`src/rtl/operand_feeder_pkg.sv`:
```
// Shared types and constants for the A/W operand feeder and its per-channel datapath.
package operand_feeder_pkg;

  localparam int DW    = 128;
  localparam int LANES = 4;
  localparam int AW    = 10;
  localparam int CNTW  = 12;

  typedef enum logic [1:0] {
    CH_IDLE,
    CH_FETCH,
    CH_FULL,
    CH_DRAIN
  } ch_state_t;

endpackage

```
`src/rtl/operand_feeder_channel.sv`:
```
// One operand channel: walks one SRAM port, assembles LANES words in staging and presents
// them on registered lanes under the downstream busy handshake.
module operand_channel
  import operand_feeder_pkg::*;
#(
  parameter int DW   = operand_feeder_pkg::DW,
  parameter int AW   = operand_feeder_pkg::AW,
  parameter int CNTW = operand_feeder_pkg::CNTW
) (
  input  logic                       clk,
  input  logic                       rst,
  input  logic                       start,
  input  logic [AW-1:0]              base,
  input  logic [CNTW-1:0]            num_beats,
  input  logic                       stall,
  output logic                       rd_en,
  output logic [AW-1:0]              rd_addr,
  input  logic [DW-1:0]              rd_data,
  output logic [LANES-1:0][DW-1:0]   src,
  output logic                       vld,
  output logic                       idle
);

  ch_state_t                 state;
  logic [2:0]                issued;
  logic [CNTW-1:0]           beat;
  logic [CNTW-1:0]           next_beat;
  logic [AW-1:0]             off;
  logic [AW-1:0]             issue_off;
  logic [1:0]                issue_lane;
  logic                      rd_pend;
  logic [1:0]                ret_lane;
  logic [LANES-1:0][DW-1:0]  staging;
  logic                      more_beats;

  assign next_beat  = beat + CNTW'(1);
  assign more_beats = (next_beat < num_beats);
  assign idle       = (state == CH_IDLE);

  // The first read of the next beat goes out in the same cycle the full staging is
  // handed to the output lanes, so its data lands only after staging has emptied.
  always_comb begin
    rd_en      = 1'b0;
    issue_off  = off;
    issue_lane = issued[1:0];
    if (state == CH_FETCH && issued != 3'd4) begin
      rd_en = 1'b1;
    end else if (state == CH_FULL && !stall && more_beats) begin
      rd_en      = 1'b1;
      issue_off  = off + AW'(4);
      issue_lane = 2'd0;
    end
    rd_addr = base + issue_off + AW'(issue_lane);
  end

  always_ff @(posedge clk or posedge rst) begin
    if (rst) begin
      state    <= CH_IDLE;
      issued   <= '0;
      beat     <= '0;
      off      <= '0;
      rd_pend  <= 1'b0;
      ret_lane <= '0;
      staging  <= '0;
      src      <= '0;
      vld      <= 1'b0;
    end else begin
      rd_pend  <= rd_en;
      ret_lane <= issue_lane;
      if (rd_pend) begin
        staging[ret_lane] <= rd_data;
      end

      if (!stall) begin
        if (state == CH_FULL) begin
          src <= staging;
          vld <= 1'b1;
        end else begin
          vld <= 1'b0;
        end
      end

      case (state)
        CH_IDLE: begin
          if (start) begin
            state  <= CH_FETCH;
            issued <= '0;
            beat   <= '0;
            off    <= '0;
          end
        end
        CH_FETCH: begin
          if (rd_en) begin
            issued <= issued + 3'd1;
          end
          if (rd_pend && ret_lane == 2'd3) begin
            state <= CH_FULL;
          end
        end
        CH_FULL: begin
          if (!stall) begin
            if (more_beats) begin
              state  <= CH_FETCH;
              beat   <= next_beat;
              off    <= off + AW'(4);
              issued <= 3'd1;
            end else begin
              state <= CH_DRAIN;
            end
          end
        end
        CH_DRAIN: begin
          if (!stall) begin
            state <= CH_IDLE;
          end
        end
        default: state <= CH_IDLE;
      endcase
    end
  end

endmodule

```
`src/rtl/operand_feeder.sv`:
```
// Producer side of the A/W operand buffer handshake: latches a transfer request, runs the
// two operand channels independently and reports completion once both have drained.
module operand_feeder
  import operand_feeder_pkg::*;
#(
  parameter int DW   = operand_feeder_pkg::DW,
  parameter int AW   = operand_feeder_pkg::AW,
  parameter int CNTW = operand_feeder_pkg::CNTW
) (
  input  logic             i_clk,
  input  logic             i_rst,
  input  logic             i_start,
  input  logic [AW-1:0]    i_base_A,
  input  logic [AW-1:0]    i_base_W,
  input  logic [CNTW-1:0]  i_num_beats,
  output logic             o_busy,
  output logic             o_done,
  output logic             o_rd_en_A,
  output logic             o_rd_en_W,
  output logic [AW-1:0]    o_rd_addr_A,
  output logic [AW-1:0]    o_rd_addr_W,
  input  logic [DW-1:0]    i_rd_data_A,
  input  logic [DW-1:0]    i_rd_data_W,
  input  logic             i_busy_A,
  input  logic             i_busy_W,
  output logic [DW-1:0]    o_src_A_0,
  output logic [DW-1:0]    o_src_A_1,
  output logic [DW-1:0]    o_src_A_2,
  output logic [DW-1:0]    o_src_A_3,
  output logic [DW-1:0]    o_src_W_0,
  output logic [DW-1:0]    o_src_W_1,
  output logic [DW-1:0]    o_src_W_2,
  output logic [DW-1:0]    o_src_W_3,
  output logic             o_vld_A,
  output logic             o_vld_W
);

  logic                      go;
  logic [AW-1:0]             base_a_q;
  logic [AW-1:0]             base_w_q;
  logic [CNTW-1:0]           num_q;
  logic                      idle_a;
  logic                      idle_w;
  logic [LANES-1:0][DW-1:0]  src_a;
  logic [LANES-1:0][DW-1:0]  src_w;

  assign go = i_start && !o_busy && (i_num_beats != '0);

  // Zero-beat requests complete immediately without ever raising o_busy.
  always_ff @(posedge i_clk or posedge i_rst) begin
    if (i_rst) begin
      o_busy   <= 1'b0;
      o_done   <= 1'b0;
      base_a_q <= '0;
      base_w_q <= '0;
      num_q    <= '0;
    end else begin
      o_done <= 1'b0;
      if (i_start && !o_busy) begin
        base_a_q <= i_base_A;
        base_w_q <= i_base_W;
        num_q    <= i_num_beats;
        if (i_num_beats == '0) begin
          o_done <= 1'b1;
        end else begin
          o_busy <= 1'b1;
        end
      end else if (o_busy && idle_a && idle_w) begin
        o_busy <= 1'b0;
        o_done <= 1'b1;
      end
    end
  end

  operand_channel #(.DW(DW), .AW(AW), .CNTW(CNTW)) u_chan_a (
    .clk       (i_clk),
    .rst       (i_rst),
    .start     (go),
    .base      (base_a_q),
    .num_beats (num_q),
    .stall     (i_busy_A),
    .rd_en     (o_rd_en_A),
    .rd_addr   (o_rd_addr_A),
    .rd_data   (i_rd_data_A),
    .src       (src_a),
    .vld       (o_vld_A),
    .idle      (idle_a)
  );

  operand_channel #(.DW(DW), .AW(AW), .CNTW(CNTW)) u_chan_w (
    .clk       (i_clk),
    .rst       (i_rst),
    .start     (go),
    .base      (base_w_q),
    .num_beats (num_q),
    .stall     (i_busy_W),
    .rd_en     (o_rd_en_W),
    .rd_addr   (o_rd_addr_W),
    .rd_data   (i_rd_data_W),
    .src       (src_w),
    .vld       (o_vld_W),
    .idle      (idle_w)
  );

  assign o_src_A_0 = src_a[0];
  assign o_src_A_1 = src_a[1];
  assign o_src_A_2 = src_a[2];
  assign o_src_A_3 = src_a[3];
  assign o_src_W_0 = src_w[0];
  assign o_src_W_1 = src_w[1];
  assign o_src_W_2 = src_w[2];
  assign o_src_W_3 = src_w[3];

endmodule

```
`config.mk`:
```
export PLATFORM = ihp-sg13g2
export DESIGN_NAME = operand_feeder
export DESIGN_NICKNAME = d
export VERILOG_FILES = /design/src/rtl/operand_feeder_pkg.sv /design/src/rtl/operand_feeder_channel.sv /design/src/rtl/operand_feeder.sv
export SDC_FILE = /design/constraint.sdc
export NUM_CORES = 2
export LEC_CHECK = 0
export CORE_MARGIN = 30
export CORE_UTILIZATION = 45
export CTS_BUF_LIST = sg13g2_buf_16
export DETAILED_ROUTE_END_ITERATION = 8
export DONT_BUFFER_PORTS = 1
export PLACE_DENSITY = 0.67
export SLEW_MARGIN = 5
export SYNTH_ARGS = -nofsm -noshare
export SYNTH_HDL_FRONTEND = slang
export SYNTH_SLANG_ARGS = --single-unit
```
`constraint.sdc`:
```
create_clock -name i_clk -period 88 [get_ports i_clk]
set_input_delay 22 -clock i_clk [delete_from_list [all_inputs] [get_ports i_clk]]
set_output_delay 22 -clock i_clk [all_outputs]
set_load 0.05 [all_outputs]
```
Yosys cells after proc, flatten, opt, wreduce, memory -nomap -nowiden
Cells that the tools add are included.
W data, S select, Z words.
Operators by class
  $mul: 0
  equality and inequality tests: 23
  divide/modulo/power cells: 0
  bitwise operators: 2
  add/sub/neg operators: 10
  multiplexer cells: 60
  reductions and logical operators: 35
  $lt $le $gt $ge: 6
  shift-type cells: 0
Operator list (count)
  $bwmux W512: 2
  $demux W128 S2: 2
  $mux W128: 2
  $mux W10: 9
  $mux W12: 5
  $pmux W12 S2: 2
  $pmux W10 S2: 2
  $mux W2: 13
  $add A12 B1 Y12 const B: 2
  $lt A12 B12 Y1: 2
  $mux W3: 7
  $add A10 B10 Y10: 2
  $add A10 B2 Y10: 2
  $add A10 B3 Y10 const B: 2
  $ne A2 B2 Y1 const B: 9
  $pmux W3 S3: 2
  $pmux W2 S4: 2
  $reduce_and A4 Y1: 4
  $logic_and A1 B1 Y1: 14
  $eq A2 B2 Y1 const B: 6
  $logic_not A12 Y1: 1
  $mux W1: 12
  $reduce_bool A12 Y1: 1
  $reduce_and A5 Y1: 2
  other kinds (12): 29
Storage, ports and cells
  RAM bits: 0
  register bits after elaboration: 2144
  memories kept: 0
  bits of input ports: 293
  memory bits (read-only): 0
  bits in latches: 0

Depth between registers and ports, before layout
  depth after elaboration: 7
  mapped depth: 21
  depth with buffers taken out: 15

By module
A second synthesis with hierarchy kept.
Unflattened totals
  cell total of the unflattened synthesis: 5267
  area total of the unflattened synthesis: 152527.3 um2
By module, submodules not included
  operand_channel (u_chan_w): seq. area each 51585.2 um2, instances 1, area each 75408.2 um2, cells an instance 2633
  operand_channel (u_chan_a): seq. area each 51585.2 um2, instances 1, area each 74551.8 um2, cells an instance 2551
  operand_feeder: seq. area each 1665.6 um2, instances 1, area each 2567.4 um2, cells an instance 83

Worst setup path before layout
OpenSTA, ideal clock, no wires.
  path type: input to output
  start point: in i_busy_W
  end point: out o_rd_addr_W[9]
  stages: 15
  slack: 42.375 ns
  data arrival time: 23.625 ns
  buffers on the path: 3
  path through: nor2_1 -> buf_1 -> o21ai_1 -> a21oi_1 -> and2_1 -> buf_4 -> buf_8 -> a21oi_1 -> nor4_1 -> a221oi_1 -> o21ai_1 -> a221oi_1 -> o21ai_1 -> o21ai_1 -> xnor2_1
On the way
  longest elaborated chain between the ends: 7
  elaborated cells on any way between the ends: 9
  classes of those cells: 2 x add/sub; 4 x mux; 3 x reduce/logical
Ends and longest elaborated chain
  start: declaration: RTL line operand_feeder.sv:25  | input logic i_busy_W,
  $logic_not A1 Y1 (*): RTL line operand_feeder_channel.sv:48  | end else if (state == CH_FULL && !stall && more_beats) begin
  $logic_and A1 B1 Y1 (*) (2 in series): RTL line operand_feeder_channel.sv:48
  $mux W10: RTL line operand_feeder_channel.sv:48
  $mux W10: RTL line operand_feeder_channel.sv:46  | if (state == CH_FETCH && issued != 3'd4) begin
  $add A10 B10 Y10: RTL line operand_feeder_channel.sv:53  | rd_addr = base + issue_off + AW'(issue_lane);
  $add A10 B2 Y10 (*): RTL line operand_feeder_channel.sv:53
  end: declaration: RTL line operand_feeder.sv:21  | output logic [AW-1:0] o_rd_addr_W,
Every way passes the cells marked *; elsewhere a longest branch is shown, timed or not.

Worst setup path in the final report
Same ends and word-level chain as after synthesis.

==> impl_metrics.env <==
export IMPL_first_pass_drt_iterations=5
export IMPL_grt_remaining_overflow=0
export IMPL_timing_max_cap_violations=0
export IMPL_syn_nets=5501
export IMPL_synthesized_area_fraction_occupied_by_and_or_nand_nor_cells_pct=1.67
export IMPL_cp_data_required_time_ns=66.00
export IMPL_yosysWarningCount=1
export IMPL_main_combinational_cell_family_by_area_after_synthesis="multiplexers"
export IMPL_tritoncts_num_sinks=2140
export IMPL_max_stage_delay_ns=0.40
export IMPL_crit_path_max_fanout=6
export IMPL_most_common_layout_cells="2140 x sg13g2_dfrbpq_1, 2076 x sg13g2_mux2_1, 711 x sg13g2_buf_1"
export IMPL_setup_total_negative_slack_ns=0
export IMPL_synthXorXnorAreaFrac_pct=0.489
export IMPL_synth_compound_area_share_pct=1.53
export IMPL_average_wire_per_standard_cell_um=58.1
export IMPL_layout_area_overhead_vs_synth_pct=12.9
export IMPL_cts_hold_buffers=0
export IMPL_via_count=44600
export IMPL_pwr_density_cell_nw_per_um2=23.8
export IMPL_layout_min_cycle_time_ns=45.92
export IMPL_critical_path_top_cell_by_count="sg13g2_o21ai_1"
export IMPL_synth_yosys_seq_area_share_pct=69.2
export IMPL_finalCoreUtilization_pct=51.0
export IMPL_worst_slew_pin_slew_ns=0.959
export IMPL_syn_inst=5208
export IMPL_synth_mux_area_share_pct=24.9
export IMPL_die_area_um2=410000
export IMPL_skew_ns=0.0559
export IMPL_number_of_max_fanout_violations_in_the_final_report=1
export IMPL_synth_avg_cell_area_um2=29.1
export IMPL_post_cts_setup_buffer_count=0
export IMPL_clkSlewWorstSetupHoldPaths_ns=0.02
export IMPL_fin_ws_ns=42.08
export IMPL_routed_wire_length_on_metal4_mm=4.15
export IMPL_result_of_the_run="finished with violations"
export IMPL_portBuffers=0
export IMPL_gr_usage_metal4_pct=0.0470
export IMPL_initial_antenna_violation_count=0
export IMPL_failed_checks="fanout limit"
export IMPL_final_area_um2=171000
export IMPL_post_route_drc_count=0
export IMPL_crit_chain="nor2_1, o21ai_1, a21oi_1, and2_1, buf_1, nand2_1, and3_1, a221oi_1, o21ai_1, a221oi_1, o21ai_1, o21ai_1, xnor2_1"
export IMPL_floorplan_io_pins=1343
export IMPL_ys_flop_type="sg13g2_dfrbpq_1"
export IMPL_post_synth_num_cell_types=33
export IMPL_metal3_length_mm=174
export IMPL_place_gp_congestion=0.647
export IMPL_initial_core_utilization_pct=45.2
export IMPL_f_max_mhz=21.8
export IMPL_nNetsFinal=6194
export IMPL_tapcell_inserted=0
export IMPL_clock_tree_root_cell="sg13g2_buf_16"
export IMPL_postCtsResizedCells=0
export IMPL_core_area_um2=335000
export IMPL_layout_drive_gt1_share_pct=6.59
export IMPL_timing_critical_path_slowest_stage_cell="sg13g2_xnor2_1"
export IMPL_synth_seq_cells=2140
export IMPL_clk_path_buf_depth=4
export IMPL_die_h_um=640
export IMPL_max_slew_margin_rel_pct=61.7
export IMPL_first_pass_grt_wire_length_mm=470
export IMPL_path_class="input port to output port"
export IMPL_dpl_cell_area_um2=154000
export IMPL_final_max_slew_viol_count=0
export IMPL_globalRoutemetal3Util_pct=19.1
export IMPL_leakage_nw=11800
export IMPL_tritoncts="done"
export IMPL_final_hpwl_dp_mm=277
export IMPL_cts_htree_levels=6
export IMPL_setup_crit_start_kind="input port"
export IMPL_grt_pass1_vias=48000
export IMPL_iteration_0_drc_count_of_the_detailed_router=2415
export IMPL_critPathCaptureType="output port"
export IMPL_wirelength_mm=345
export IMPL_grt_busiest_layer="Metal2"
export IMPL_worstSkewPairLatency_ns=0.49
export IMPL_grtUsagemetal2_pct=22.8
export IMPL_metal2_layer_wirelength_in_the_final_routing_mm=167
export IMPL_peakVddDrop_uv=618
export IMPL_antenna_left=0
export IMPL_place_worst_setup_slack_ns=42.06
export IMPL_grt_start_max_net_pins=17
export IMPL_layout_cells_most_common="sg13g2_dfrbpq_1"
export IMPL_arrival_ns=23.92
export IMPL_die_x_extent_um=640
export IMPL_cell_area_synth_um2=151000
export IMPL_worstHoldPathType="flop to flop"
export IMPL_num_rows=153
export IMPL_final_hold_violation_count=0
export IMPL_grt_setup_unrepaired="false"
export IMPL_numCtsBuffers=349
export IMPL_detail_route_vias_per_cell=7.51
export IMPL_grt_use_total_pct=10.4
export IMPL_layout_worst_path_cycle_share_pct=52.2
export IMPL_finalSetupViolations=0
flip-flops by register name, summed over array words and instances, names as in the netlist, 12 cells and up:
name	count
u_chan_w.staging	512
u_chan_w.beat	12
u_chan_a.beat	12
num_q	12
u_chan_a.staging	512
u_chan_a.src	512
u_chan_w.src	512
critical path: cells and delay by family:
| family | cells | cell delay (ns) |
|---|---|---|
| simple gates | 4 | 0.51 |
| xor+xnor | 1 | 0.40 |
| buf+inv | 1 | 0.17 |
| compound gates | 7 | 0.84 |
path summary, 6_finish.rpt:
path	startpoint	endpoint	slack (ns)	cells after the start
min	u_chan_a.staging[151]$_DFFE_PP0P_	u_chan_a.src[151]$_DFFE_PP0P_	0.29	1
min in group asynchronous	i_rst	u_chan_a.src[186]$_DFFE_PP0P_	22.01	2
max in group asynchronous	i_rst	u_chan_w.staging[5]$_DFFE_PP0P_	63.33	12
min reg2reg	u_chan_a.staging[151]$_DFFE_PP0P_	u_chan_a.src[151]$_DFFE_PP0P_	0.29	1
max reg2reg	u_chan_w.rd_pend$_DFF_PP0_	u_chan_w.staging[68]$_DFFE_PP0P_	84.23	11
max	i_busy_W	o_rd_addr_W[9]	42.08	13
cell families after synthesis:
logic type      count (synthesis)
flops                        2140
compound gates                233
simple gates                  292
xor+xnor                       51
buf+inv                       416
mux                          2076
synth_stat cells (8+ instances only):
library cell,number,share of area (%)
sg13g2_a21o_1,28,0.23
sg13g2_dfrbpq_1,2140,69
sg13g2_nand4_1,8,0.058
sg13g2_and2_1,25,0.15
sg13g2_nand3_1,23,0.14
sg13g2_inv_1,47,0.17
sg13g2_a21oi_1,48,0.29
sg13g2_o21ai_1,129,0.77
sg13g2_xor2_1,16,0.15
sg13g2_buf_8,11,0.17
sg13g2_xnor2_1,35,0.34
sg13g2_a221oi_1,14,0.13
sg13g2_or2_1,8,0.048
sg13g2_buf_4,12,0.12
sg13g2_mux2_1,2076,25
sg13g2_nor2b_1,12,0.072
sg13g2_nor3_1,26,0.16
sg13g2_buf_2,9,0.054
sg13g2_buf_1,334,1.6
sg13g2_a22oi_1,14,0.10
sg13g2_nand2_1,76,0.36
sg13g2_nor2_1,56,0.27
sg13g2_nand2b_1,28,0.17
power breakdown:
| part | switching, W | internal, W | total (W) |
|---|---|---|---|
| sequential | 0.000650 | 0.00196 | 0.00261 |
| combinational | 0.000185 | 0.000326 | 0.000512 |
| clock | 0.000303 | 0.000636 | 0.000949 |
| total | 0.00114 | 0.00292 | 0.00407 |
per-layer routing:
layer,vias up,part of all wire (%)
Metal1,21600,-
Metal2,22400,48
Metal3,591,50
Metal4,6,1.2
Metal5,-,0.016
area by class of cell:
type / count / area (um^2)
Clock inverter: 2 / 16.3
Clock buffer: 385 / 17500
Timing Repair Buffer: 711 / 5160
Inverter: 47 / 256
Fill cell: 16300 / 164000
Sequential cell: 2140 / 105000
Multi-Input combinational cell: 2652 / 43200
Antenna cell: 5 / 27.2
stage by stage:
step / hold slack, ns / power, W / cells
after floorplan: 0.278 / 0.00309 / 5208
after global placement: 0.296 / 0.00312 / 5550
after detailed placement: 0.303 / 0.00313 / 5550
after CTS: 0.237 / 0.00407 / 5937
after global routing: 0.224 / 0.00418 / 5937
final: 0.286 / 0.00407 / 5942
Note: power is estimated with default switching activity, not from simulation.
